`src/rtl/fetch_unit_pkg.sv`:
```
// fetch_unit_pkg
//   Shared definitions for the instruction-fetch front end.
//   - SEL_PC_* : next-PC source encodings emitted by the control unit.
//   - fetch_state_e : fetch FSM states (IDLE, REQ, WAIT, HOLD).
//   - WORD_ALIGN_MASK : clears the byte-offset bits of a PC.
package fetch_unit_pkg;

  localparam int SEL_PC_WIDTH = 3;

  localparam logic [SEL_PC_WIDTH-1:0] SEL_PC_NONE   = 3'd0;
  localparam logic [SEL_PC_WIDTH-1:0] SEL_PC_ADD4   = 3'd1;
  localparam logic [SEL_PC_WIDTH-1:0] SEL_PC_JUMP   = 3'd2;
  localparam logic [SEL_PC_WIDTH-1:0] SEL_PC_BRANCH = 3'd3;

  localparam logic [31:0] WORD_ALIGN_MASK = 32'hFFFF_FFFC;

  typedef enum logic [1:0] {
    FETCH_IDLE = 2'd0,
    FETCH_REQ  = 2'd1,
    FETCH_WAIT = 2'd2,
    FETCH_HOLD = 2'd3
  } fetch_state_e;

endpackage

```
`src/rtl/fetch_unit_next_pc_gen.sv`:
```
// next_pc_gen
//   Combinational next-PC selection for the fetch unit.
//   Ports:
//     in_hold     - fetch FSM is in HOLD (the only state that may advance)
//     flush       - redirect request; overrides every other source
//     flush_pc    - redirect target
//     pc          - current architectural PC
//     fetch_stall - control stall; blocks advancing
//     pc_sel      - next-PC source from control
//     br_taken    - branch outcome, qualifies SEL_PC_BRANCH
//     next_pc     - jump/branch target from control
//     advance     - HOLD may load target and start the next fetch
//     target      - word-aligned value to load into the PC
module next_pc_gen
  import fetch_unit_pkg::*;
(
  input  logic                    in_hold,
  input  logic                    flush,
  input  logic [31:0]             flush_pc,
  input  logic [31:0]             pc,
  input  logic                    fetch_stall,
  input  logic [SEL_PC_WIDTH-1:0] pc_sel,
  input  logic                    br_taken,
  input  logic [31:0]             next_pc,
  output logic                    advance,
  output logic [31:0]             target
);

  logic [31:0] pc_plus4;
  logic [31:0] sel_pc;
  logic        sel_hold;

  // 32-bit add wraps naturally, so 0xFFFF_FFFC + 4 becomes 0.
  assign pc_plus4 = pc + 32'd4;

  // Unknown encodings behave like NONE: the held instruction stays put.
  always_comb begin
    sel_hold = 1'b0;
    sel_pc   = pc_plus4;
    case (pc_sel)
      SEL_PC_NONE:   sel_hold = 1'b1;
      SEL_PC_ADD4:   sel_pc   = pc_plus4;
      SEL_PC_JUMP:   sel_pc   = next_pc;
      SEL_PC_BRANCH: sel_pc   = br_taken ? next_pc : pc_plus4;
      default:       sel_hold = 1'b1;
    endcase
  end

  always_comb begin
    advance = in_hold && !flush && !fetch_stall && !sel_hold;
    target  = (flush ? flush_pc : sel_pc) & WORD_ALIGN_MASK;
  end

endmodule

```
`src/rtl/fetch_unit.sv`:
```
// fetch_unit
//   Instruction-fetch front end. Owns the PC, issues one outstanding word
//   request at a time on a req/gnt/rvalid memory port and holds the fetched
//   instruction for the datapath until control steers the next fetch.
//   Ports:
//     clk, rst        - clock; synchronous active-low reset
//     fetch_stall_i   - control stall, blocks PC advance in HOLD
//     pc_sel_i        - next-PC source (SEL_PC_*)
//     br_taken_i      - branch outcome for SEL_PC_BRANCH
//     next_pc_i       - jump/branch target
//     flush_i         - redirect request, highest priority
//     flush_pc_i      - redirect target
//     imem_req_o      - request valid (state REQ)
//     imem_addr_o     - word address (always the current PC)
//     imem_gnt_i      - request accepted
//     imem_rvalid_i   - response valid
//     imem_rdata_i    - response instruction word
//     pc_o, ir_o      - held instruction and its PC
//     ir_valid_o      - ir_o/pc_o valid
module fetch_unit
  import fetch_unit_pkg::*;
#(
  parameter logic [31:0] RESET_PC = 32'h0000_0000,
  parameter logic [31:0] NOP_INSN = 32'h0000_0013
) (
  input  logic                    clk,
  input  logic                    rst,
  input  logic                    fetch_stall_i,
  input  logic [SEL_PC_WIDTH-1:0] pc_sel_i,
  input  logic                    br_taken_i,
  input  logic [31:0]             next_pc_i,
  input  logic                    flush_i,
  input  logic [31:0]             flush_pc_i,
  output logic                    imem_req_o,
  output logic [31:0]             imem_addr_o,
  input  logic                    imem_gnt_i,
  input  logic                    imem_rvalid_i,
  input  logic [31:0]             imem_rdata_i,
  output logic [31:0]             pc_o,
  output logic [31:0]             ir_o,
  output logic                    ir_valid_o
);

  fetch_state_e state_q, state_n;
  logic [31:0]  pc_q, pc_n;
  logic [31:0]  ir_q, ir_n;
  logic         ir_valid_q, ir_valid_n;
  // kill_q marks the outstanding response as stale after a flush.
  logic         kill_q, kill_n;

  logic         advance;
  logic [31:0]  target;

  next_pc_gen u_next_pc_gen (
    .in_hold     (state_q == FETCH_HOLD),
    .flush       (flush_i),
    .flush_pc    (flush_pc_i),
    .pc          (pc_q),
    .fetch_stall (fetch_stall_i),
    .pc_sel      (pc_sel_i),
    .br_taken    (br_taken_i),
    .next_pc     (next_pc_i),
    .advance     (advance),
    .target      (target)
  );

  always_ff @(posedge clk) begin
    if (!rst) begin
      state_q    <= FETCH_IDLE;
      pc_q       <= RESET_PC & WORD_ALIGN_MASK;
      ir_q       <= NOP_INSN;
      ir_valid_q <= 1'b0;
      kill_q     <= 1'b0;
    end else begin
      state_q    <= state_n;
      pc_q       <= pc_n;
      ir_q       <= ir_n;
      ir_valid_q <= ir_valid_n;
      kill_q     <= kill_n;
    end
  end

  // A flush or a HOLD advance loads the PC and invalidates the held word;
  // the state-specific part only decides where the FSM goes and whether the
  // in-flight response must be dropped.
  always_comb begin
    state_n    = state_q;
    pc_n       = pc_q;
    ir_n       = ir_q;
    ir_valid_n = ir_valid_q;
    kill_n     = kill_q;

    if (flush_i || advance) begin
      pc_n       = target;
      ir_valid_n = 1'b0;
    end

    case (state_q)
      FETCH_IDLE: state_n = FETCH_REQ;

      FETCH_REQ: begin
        if (imem_gnt_i) begin
          state_n = FETCH_WAIT;
          kill_n  = flush_i;
        end
      end

      FETCH_WAIT: begin
        if (imem_rvalid_i) begin
          kill_n = 1'b0;
          if (flush_i || kill_q) begin
            state_n = FETCH_REQ;
          end else begin
            state_n    = FETCH_HOLD;
            ir_n       = imem_rdata_i;
            ir_valid_n = 1'b1;
          end
        end else if (flush_i) begin
          kill_n = 1'b1;
        end
      end

      FETCH_HOLD: begin
        if (flush_i || advance) state_n = FETCH_REQ;
      end

      default: state_n = FETCH_IDLE;
    endcase
  end

  always_comb begin
    imem_req_o  = (state_q == FETCH_REQ);
    imem_addr_o = pc_q;
    pc_o        = pc_q;
    ir_valid_o  = ir_valid_q;
    ir_o        = ir_valid_q ? ir_q : NOP_INSN;
  end

endmodule

```
`config.mk`:
```
export PLATFORM = asap7
export DESIGN_NAME = fetch_unit
export DESIGN_NICKNAME = d
export VERILOG_FILES = /design/src/rtl/fetch_unit_pkg.sv /design/src/rtl/fetch_unit_next_pc_gen.sv /design/src/rtl/fetch_unit.sv
export SDC_FILE = /design/constraint.sdc
export NUM_CORES = 1
export LEC_CHECK = 0
export BUFFER_PORTS_ARGS = -buffer_cell BUFx2_ASAP7_75t_R
export CAP_MARGIN = 20
export CORE_ASPECT_RATIO = 1.1
export CORE_MARGIN = 3
export CORE_UTILIZATION = 45
export CORNER = TC
export CTS_CLUSTER_DIAMETER = 10
export DETAILED_ROUTE_END_ITERATION = 16
export GPL_ROUTABILITY_DRIVEN = 0
export PLACE_DENSITY = 0.76
export SYNTH_ARGS = -nofsm -noshare
export SYNTH_HDL_FRONTEND = slang
export SYNTH_SLANG_ARGS = --single-unit
```
`constraint.sdc`:
```
# times in ps, capacitances in fF
create_clock -name clk -period 375 [get_ports clk]
set_input_delay 75 -clock clk [delete_from_list [all_inputs] [get_ports clk]]
set_output_delay 75 -clock clk [all_outputs]
set_load 2 [all_outputs]
```
## Yosys cells after proc, flatten, opt, wreduce, memory -nomap -nowiden

Cells that the tools add are included.

- Output and inout bits: 98
- Bits of input ports: 106
- Bits in writable memories: 0
- Bits in latches: 0
- Flip-flop bits (word level): 66
- Word-level logic and storage cells: 47
- Memories kept: 0
- Memory bits (read-only): 0

- $add $sub $neg: 1
- Eq/ne operators: 10
- Shift-type cells: 0
- Order comparisons: 0
- $mul: 0
- Mux-type cells: 17
- Reduce and logical (&&, ||, !) cells: 13
- Bitwise gates (word level): 1
- Divide/modulo/power cells: 0

Operators by type and width:

| cell | count |
|---|---|
| 32-bit 2-to-1 mux | 3 |
| 32-bit case mux with 2 select lines | 1 |
| 32-bit by 3-bit adder with 32-bit output (second input constant) | 1 |
| 3-bit AND reduction | 3 |
| 2-bit 2-to-1 mux | 4 |
| 2-bit case mux with 4 select lines | 1 |
| 1-bit 2-to-1 mux | 7 |
| 3-bit by 2-bit == test with 1-bit output (second input constant) | 2 |
| 2-bit == test (second input constant) | 2 |
| 2-bit != test (second input constant) | 2 |
| 3-bit by 1-bit == test with 1-bit output (second input constant) | 1 |
| 1-bit logical AND | 3 |
| 3-bit != test (second input constant) | 1 |
| 3-bit OR reduction | 1 |
| 2-bit by 1-bit == test with 1-bit output (second input constant) | 1 |
| 1-bit zero test | 2 |
| 2-bit zero test | 1 |
| 1-bit logical OR | 2 |
| 2-bit by 1-bit != test with 1-bit output (second input constant) | 1 |
| 1-bit case mux with 2 select lines | 1 |
| 2-bit nonzero test | 1 |
| 1-bit NOT | 1 |

## Longest topological paths before layout

Gate-level depths: netlist (run 1).

- Depth after elaboration: 9
- Depth in mapped cells: 9
- Gate-level depth less buffers: 6

## Cells and area by module

From an unflattened synthesis (run 1), not the netlist that was laid out.

- Cells, all modules: 521
- Area, all modules: 63.438 µm²

Modules (own cells, without submodules):

| module | sequential area each (µm²) | cells each | area an instance (µm²) | times used |
|---|---|---|---|---|
| fetch_unit | 19.829 | 346 | 43.886 | 1 |
| next_pc_gen | 0.000 | 175 | 19.552 | 1 |

## Worst setup path after synthesis (run 1)

No wires, ideal clock.

- Path type: register -> register
- Start point: register pc_q[5], in the netlist imem_addr_o[5]
- End point: register pc_q[28], in the netlist imem_addr_o[28]
- Path buffers: 3
- Period minus slack after synthesis: 360.5 ps
- Setup time: 17.4 ps
- Slack: 14.5 ps
- Arrival time: 343.1 ps
- Cell stages (with the launch flop): 10
- Required time: 357.6 ps
- Cell sequence: DFFHQNx1 > OR5x1 > BUFx3 > OR3x1 > BUFx6f > OR4x1 > BUFx3 > OR5x1 > OAI21x1 > OA21x2

- Word-level cells in the longest chain between the ends: 4

RTL lines:

| what | RTL line | text |
|---|---|---|
| start: declaration | fetch_unit.sv:45 | `logic [31:0] pc_q, pc_n;` |
| start signal: assignment | fetch_unit.sv:70 | `pc_q <= RESET_PC & WORD_ALIGN_MASK;` |
| start signal: assignment | fetch_unit.sv:76 | `pc_q <= pc_n;` |
| 32-bit by 3-bit adder with 32-bit output (*) | fetch_unit_next_pc_gen.sv:34 | `assign pc_plus4 = pc + 32'd4;` |
| 32-bit 2-to-1 mux | fetch_unit_next_pc_gen.sv:44 | `SEL_PC_BRANCH: sel_pc = br_taken ? next_pc : pc_plus4;` |
| 32-bit case mux with 2 select lines (*) | fetch_unit_next_pc_gen.sv:40 | `case (pc_sel)` |
| 32-bit 2-to-1 mux (*) | fetch_unit_next_pc_gen.sv:51 | `target = (flush ? flush_pc : sel_pc) & WORD_ALIGN_MASK;` |

Every way passes the cells marked *; elsewhere a longest branch is shown, timed or not.
A chain may end at the register's enable or synchronous reset.

## Final worst setup path (run 1)

- Start point: register pc_q[4], in the netlist imem_addr_o[4]
- End point: register pc_q[21], in the netlist imem_addr_o[21]

Same word-level chain as after synthesis.

==> flow_summary_export.csv, run 1 <==
group,metric,value,unit
status,outcome,"completed",
clock_tree,cts_made_buffers,9,
logic_synthesis,synth.cell_area,60.68,µm²
critical_path,r2r_end,"imem_addr_o[21]",
critical_path,critPathArrivalTime,402,ps
clock_tree,cts.sinks,66,
logic_synthesis,synth_area_leader_cell,"DFFHQNx1",
die,rows,44,
critical_path,critical_path_required,424,ps
power,power_density,6448,mW/mm²
critical_path,crit_path_end,"imem_addr_o[21]",
global_routing,grt_util_m3,12.38,%
detailed_routing,drcViolationCount,0,
flow_run,maxCapViolations,0,
power,power_leakage,69.68,nW
clock_tree,cts_hold_buf,0,
detailed_routing,via_count,5397,
die,io_pins,204,
detailed_routing,drtPass1Iterations,4,
clock_tree,cts-root-buf,"BUFx4",
sta,worstMarginPinSlew,115.4,ps
critical_path,r2r_slack,21,ps
die,coreArea,130.9,µm²
detailed_routing,drtIter0Drc,174,
logic_synthesis,synth.area.top_cells,"DFFHQNx1 (32%), OA211x2 (11%), BUFx2 (8.2%)",
power,pwr-share-clk,30.7,%
sta,setup_viol,0,
clock_tree,cts.clk_slew.worst_paths,23,ps
final_layout,antenna_cells,0,
power,switchingPower,134.1,µW
sta,fin_worst_skew,3.500,ps
global_routing,grt_pass1_wl,2878,µm
critical_path,worstSetupStartpoint,"imem_addr_o[4]",
clock_tree,cts_resized,0,
clock_tree,cts_tree,"done",
sta,slew_headroom,63.94,%
detailed_routing,ant_nets,0,
power,p_sw_share,27.51,%
logic_synthesis,synth_top_area_share,31.72,%
power,ir_drop,0.002982,V
sta,rsz0062_at_grt,"no",
sta,slew_violations,0,
die,fp.dieH,18.18,µm
power,fin_total_pwr,487.3,µW
global_routing,grt_use_total,7.411,%
logic_synthesis,synth_cells,517,
power,comb_power_share,22.7,%
die,fp.dieArea,310.4,µm²
logic_synthesis,yosysSeqAreaShare,31.72,%
placed_design,hpwl,1583,µm
critical_path,cp_max_fo,9,
clock_tree,htree_levels,3,
final_layout,final_cell_mix,"BUFx2 (197), DFFHQNx1 (66), OA211x2 (57), INVx1 (45), NAND2x1 (42)",
final_layout,multi_input_area,34.00,µm²
logic_synthesis,yosys_register_bits,66,
logic_synthesis,yosys_warnings,1,
final_layout,regArea,19.25,µm²
final_layout,final_common_cell,"BUFx2",
detailed_routing,wl_per_cell,2.613,µm
detailed_routing,drt-total-wl,1996,µm
detailed_routing,m3WireLength,797,µm
final_layout,syn2layout_area_growth,24.56,%
sta,hold_viol_final,0,
clock_tree,clockBufferDepth,2,
global_routing,overflow,0,
critical_path,crit_type,"reg2reg",
die,die_width,17.07,µm
logic_synthesis,avgSynthCellArea,0.1174,µm²
global_routing,grt_max_degree,66,
detailed_routing,drt-m2-wl,638,µm
global_routing,m2_usage,13.99,%
sta,fin_crit_sh,94.28,%
global_routing,globalRoutem4Util,6.989,%
die,start_util,46.37,%
detailed_routing,wl_m4,410,µm
global_routing,grt_pass1_vias,5041,
global_routing,grt-busiest-layer,"M2",
power,internal_power,353.2,µW
clock_tree,cts_setup_buffers,0,
power,p_seq_share,46.6,%
sta,finalCriticalPeriod,353.6,ps
critical_path,worstReg2RegStart,"imem_addr_o[4]",
sta,fmax,2828,MHz
final_layout,nNetsFinal,778,
clock_tree,clk_latency,62,ps
critical_path,endpoint_kind,"flip-flop",
logic_synthesis,synth_cell_types,31,
sta,setup_tns,0,ps
worst_hold_path,holdCritPathClass,"in2reg",
critical_path,startpoint_type,"flip-flop",
detailed_routing,via_per_inst,7.064,
final_layout,drive_gt1_share,52.51,%
final_layout,fill_cells,714,
placed_design,portBuffers,195,
critical_path,rr_worst_depth,6,
final_layout,finish.utilization,57.75,%
==> flip-flops by register name, indices dropped and copies added (netlist names) <==
| signal | cells |
|---|---|
| ir_valid_o | 1 |
| imem_addr_o | 30 |
| ir_q | 32 |
| state_q | 2 |
| kill_q | 1 |
==> cell families after synthesis <==
kind of cell	Yosys count	share of synthesized area, %
AO/OA/AOI/OAI	168	30.73
XOR/XNOR	6	1.610
buffers and inverters	117	12.18
flip-flops	66	31.72
other	1	0.07208
AND/OR/NAND/NOR	159	23.69
==> metal layers <==
metal | part of all wire, % | vias up
M7 | 0 | -
M6 | 0 | 0
M5 | 7.5 | 2
M4 | 21 | 94
M3 | 40 | 428
M2 | 32 | 2797
M1 | - | 2076
==> worst min path at each step <==
stage,from,end,slack [ps],cells after the start
after global routing,flush_pc_i[14],imem_addr_o[14],34,2
after floorplan,imem_addr_o[21],imem_addr_o[21],62,1
after detailed placement,imem_addr_o[21],imem_addr_o[21],67,1
after CTS,flush_pc_i[14],imem_addr_o[14],36,2
after global placement,imem_addr_o[21],imem_addr_o[21],67,1
final,flush_pc_i[21],imem_addr_o[21],36,3
==> area by class of cell <==
type | count | share of cell area, %
inverter | 45 | 2.604
tie | 4 | 0.2315
timing repair buffer | 213 | 21.12
clock buffer | 14 | 2.103
tap | 88 | 3.395
clock inverter | 1 | 0.09645
sequential | 66 | 25.46
multi-input combinational | 333 | 44.98
==> power groups by stage <==
stage	Clock, mW	Combinational [mW]	Sequential [mW]
after floorplan	0	0.0748	0.236
after global placement	0	0.110	0.235
after detailed placement	0	0.111	0.235
after CTS	0.151	0.112	0.227
after global routing	0.157	0.117	0.228
final	0.150	0.111	0.227
==> critical path, stage by stage (launching register included) <==
cell and delay [ps]:
DFFHQNx1 59, OR5x1 54, OR3x1 56, OR5x1 84, OR4x1 46, AO21x1 23
AOI211x1 14
==> Yosys cell counts <==
| master | n |
|---|---|
| AO22x1 | 1 |
| AND4x1 | 4 |
| AND2x2 | 16 |
| BUFx2 | 68 |
| OR4x1 | 7 |
| TIELOx1 | 1 |
| OR2x2 | 13 |
| AND3x1 | 10 |
| AO221x1 | 6 |
| DFFHQNx1 | 66 |
| OR5x1 | 6 |
| AO211x2 | 1 |
| BUFx6f | 2 |
| AO32x1 | 8 |
| AOI21x1 | 3 |
| NAND2x1 | 42 |
| AOI211x1 | 3 |
| NOR3x1 | 1 |
| OAI22x1 | 2 |
| OA211x2 | 57 |
| OA22x2 | 2 |
| INVx1 | 45 |
| OR3x1 | 24 |
| BUFx3 | 2 |
| AND2x4 | 1 |
| XNOR2x2 | 5 |
| NOR2x1 | 35 |
| XNOR2x1 | 1 |
| AO21x1 | 37 |
| OAI21x1 | 16 |
| OA21x2 | 32 |
==> stage by stage <==
step	setup WS [ps]	std cells	hold slack, ps	area [µm²]
finish	21.44	764	36.11	75.58
detailed placement	20.91	749	67.36	73.92
floorplan	14.52	520	62.05	60.81
global placement	22.48	749	66.78	73.92
global route	10.89	764	33.78	75.58
CTS	22.05	764	35.50	75.58
No activity file was read; power rests on OpenSTA's default activity.
==> inputs of run 2 (changes only) <==
- ABC_AREA: unset -> 1
- PLACE_DENSITY: 0.76 -> 0.74
==> flow_summary_export.csv, run 2 <==
group,metric,value,unit
critical_path,cp_max_fo,31,
detailed_routing,drcViolationCount,0,
logic_synthesis,yosys_warnings,1,
power,comb_power_share,22.9,%
logic_synthesis,synth_cells,599,
placed_design,postPlaceCellArea,81.27,µm²
sta,worstMarginPinSlew,116.2,ps
placed_design,preCtsSetupSlack,28.77,ps
critical_path,slowest_delay,67,ps
sta,slew_headroom,63.68,%
sta,fin_crit_sh,84.68,%
sta,fin_worst_skew,4.825,ps
critical_path,critPathArrivalTime,368,ps
clock_tree,cts.clk_slew.worst_paths,25,ps
sta,slew_violations,0,
sta,setup_tns,0,ps
final_layout,antenna_cells,0,
sta,finalCriticalPeriod,317.5,ps
placed_design,portBuffers,195,
clock_tree,cts-root-buf,"BUFx4",
critical_path,critical_path_required,426,ps
final_layout,largest-register,"ir_q",
final_layout,final_cell_mix,"BUFx2 (195), NOR2x1 (86), NAND2x1 (84), DFFHQNx1 (66), AO21x1 (49)",
logic_synthesis,synth_top_area_share,28.33,%
detailed_routing,via_per_inst,6.604,
clock_tree,cts_setup_buffers,0,
sta,setup_viol,0,
clock_tree,htree_levels,3,
power,pwr-share-clk,37.8,%
final_layout,syn2layout_area_growth,23.69,%
global_routing,grt_pass1_wl,3100,µm
die,fp.dieH,18.89,µm
clock_tree,cts_tree,"done",
clock_tree,cts_hold_buf,0,
power,fin_total_pwr,601.9,µW
detailed_routing,via_count,5620,
power,p_sw_share,28.95,%
die,start_util,46.90,%
critical_path,critPathSlowestCell,"DFFHQNx1",
logic_synthesis,synth.cell_area,67.94,µm²
logic_synthesis,avgSynthCellArea,0.1134,µm²
final_layout,fill_cells,796,
logic_synthesis,yosysSeqAreaShare,28.33,%
power,power_density,7162,mW/mm²
logic_synthesis,synth.area.top_cells,"DFFHQNx1 (28%), NOR2x1 (11%), NAND2x1 (11%)",
global_routing,overflow,0,
global_routing,grt_max_degree,41,
power,internal_power,427.6,µW
detailed_routing,drtIter0Drc,155,
power,switchingPower,174.2,µW
die,io_pins,204,
clock_tree,cts_resized,0,
detailed_routing,ant_nets,0,
placed_design,hpwl,1704,µm
detailed_routing,drtPass1Iterations,4,
status,outcome,"completed",
logic_synthesis,synth_cell_types,31,
sta,rsz0062_at_grt,"no",
final_layout,largest_register_ffs,32,
detailed_routing,wl_m4,314,µm
clock_tree,cts.sinks,66,
clock_tree,clk_latency,64,ps
global_routing,grt_pass1_vias,5431,
detailed_routing,m3WireLength,802,µm
sta,fmax,3149,MHz
critical_path,crit_type,"reg2reg",
logic_synthesis,synth_ff_type,"DFFHQNx1",
critical_path,worstPathCellList,"OR4x1 -> AO21x2 -> NAND2x2 -> INVx3 -> AO21x1 -> AOI21x1",
global_routing,grt_use_total,7.350,%
sta,worst_slack,57.45,ps
clock_tree,clockBufferDepth,2,
logic_synthesis,yosys_register_bits,66,
critical_path,startpoint_type,"flip-flop",
die,coreArea,144.9,µm²
power,p_seq_share,39.3,%
sta,hold_viol_final,0,
final_layout,final_area,84.04,µm²
flow_run,maxCapViolations,0,
die,rows,46,
logic_synthesis,synth_common_cells,"NOR2x1 (86), NAND2x1 (84), DFFHQNx1 (66)",
worst_hold_path,holdCritPathClass,"in2reg",
detailed_routing,drt-m2-wl,757,µm
die,fp.dieArea,334.6,µm²
final_layout,final_common_cell,"BUFx2",
final_layout,finish.utilization,58.01,%
critical_path,endpoint_kind,"flip-flop",
power,power_leakage,73.71,nW
logic_synthesis,synth_area_leader_cell,"DFFHQNx1",
final_layout,nNetsFinal,860,
logic_synthesis,async_reset_ff_share,0,%
detailed_routing,wl_per_cell,2.442,µm
die,die_width,17.72,µm
power,ir_drop,0.002973,V
logic_synthesis,synth.most_common_cell,"NOR2x1",
clock_tree,cts_made_buffers,9,
final_layout,drive_gt1_share,42.82,%
detailed_routing,drt-total-wl,2078,µm
-- run 2: changes by cell type after synthesis, sizes merged, moves of 8 or more --
cell	change
OAI21	+15
NOR2	+54
AOI21	+30
OR3	-20
AO32	-8
AO21	+13
OR2	-11
OA211	-27
NAND2	+47
INV	+10
-- run 2: worst paths after layout --
path	slack, ps	start	endpoint	depth (start not counted)
setup / recovery	57	state_q[0]	imem_addr_o[25]	6
hold / removal	33	flush_pc_i[20]	imem_addr_o[20]	3
setup reg to reg	57	state_q[0]	imem_addr_o[25]	6
hold reg to reg	71	ir_q[0]	ir_q[0]	2
-- run 2: critical path, delay by kind of cell, from the launching register on --
family / cells / cell delay [ps]
AND/OR/NAND/NOR: 2 / 78
AO/OA/AOI/OAI: 3 / 90
buffers and inverters: 1 / 54
flip-flops: 1 / 67
-- run 2: layer usage --
metal	track usage [%]	part of all wire, %	vias up
M3	11.80	39	365
M6	0	0	0
M1	-	-	2233
M4	5.016	15	105
M2	15.05	36	2913
M7	0	0	-
M5	4.782	9.8	4
-- run 2: layout make-up --
class	count	area, µm²	share of cell area [%]
flip-flops and latches	66	19.25	22.90
clock inverters	3	0.3353	0.3990
well taps	92	2.683	3.192
multi-input cells	411	41.09	48.89
clock buffers	13	2.435	2.897
repair buffers	207	15.56	18.51
tie cells	4	0.1750	0.2082
inverters	55	2.522	3.001
-- run 2: cells by family after synthesis --
group | synth area share [%]
and+or+nand+nor | 30.13
AOI/OAI and AO/OA | 29.38
buffers and inverters | 11.14
DFF | 28.33
xor gates and xnor gates | 0.9657
other | 0.06438
-- run 2: through the flow --
step           std cells  hold slack, ps
2_1_floorplan        602           68.08
3_3_place_gp         835           69.45
3_5_place_dp         835           69.57
4_1_cts              851           30.86
5_1_grt              851           31.76
6_report             851           33.00
-- run 2: power by group through the flow --
stage                     Clock, mW  Sequential, mW  Combinational [mW]
after global placement            0           0.245               0.137
final                         0.228           0.236               0.138
after detailed placement          0           0.245               0.139
after CTS                     0.231           0.236               0.139
after floorplan                   0           0.243               0.103
after global routing          0.237           0.237               0.145
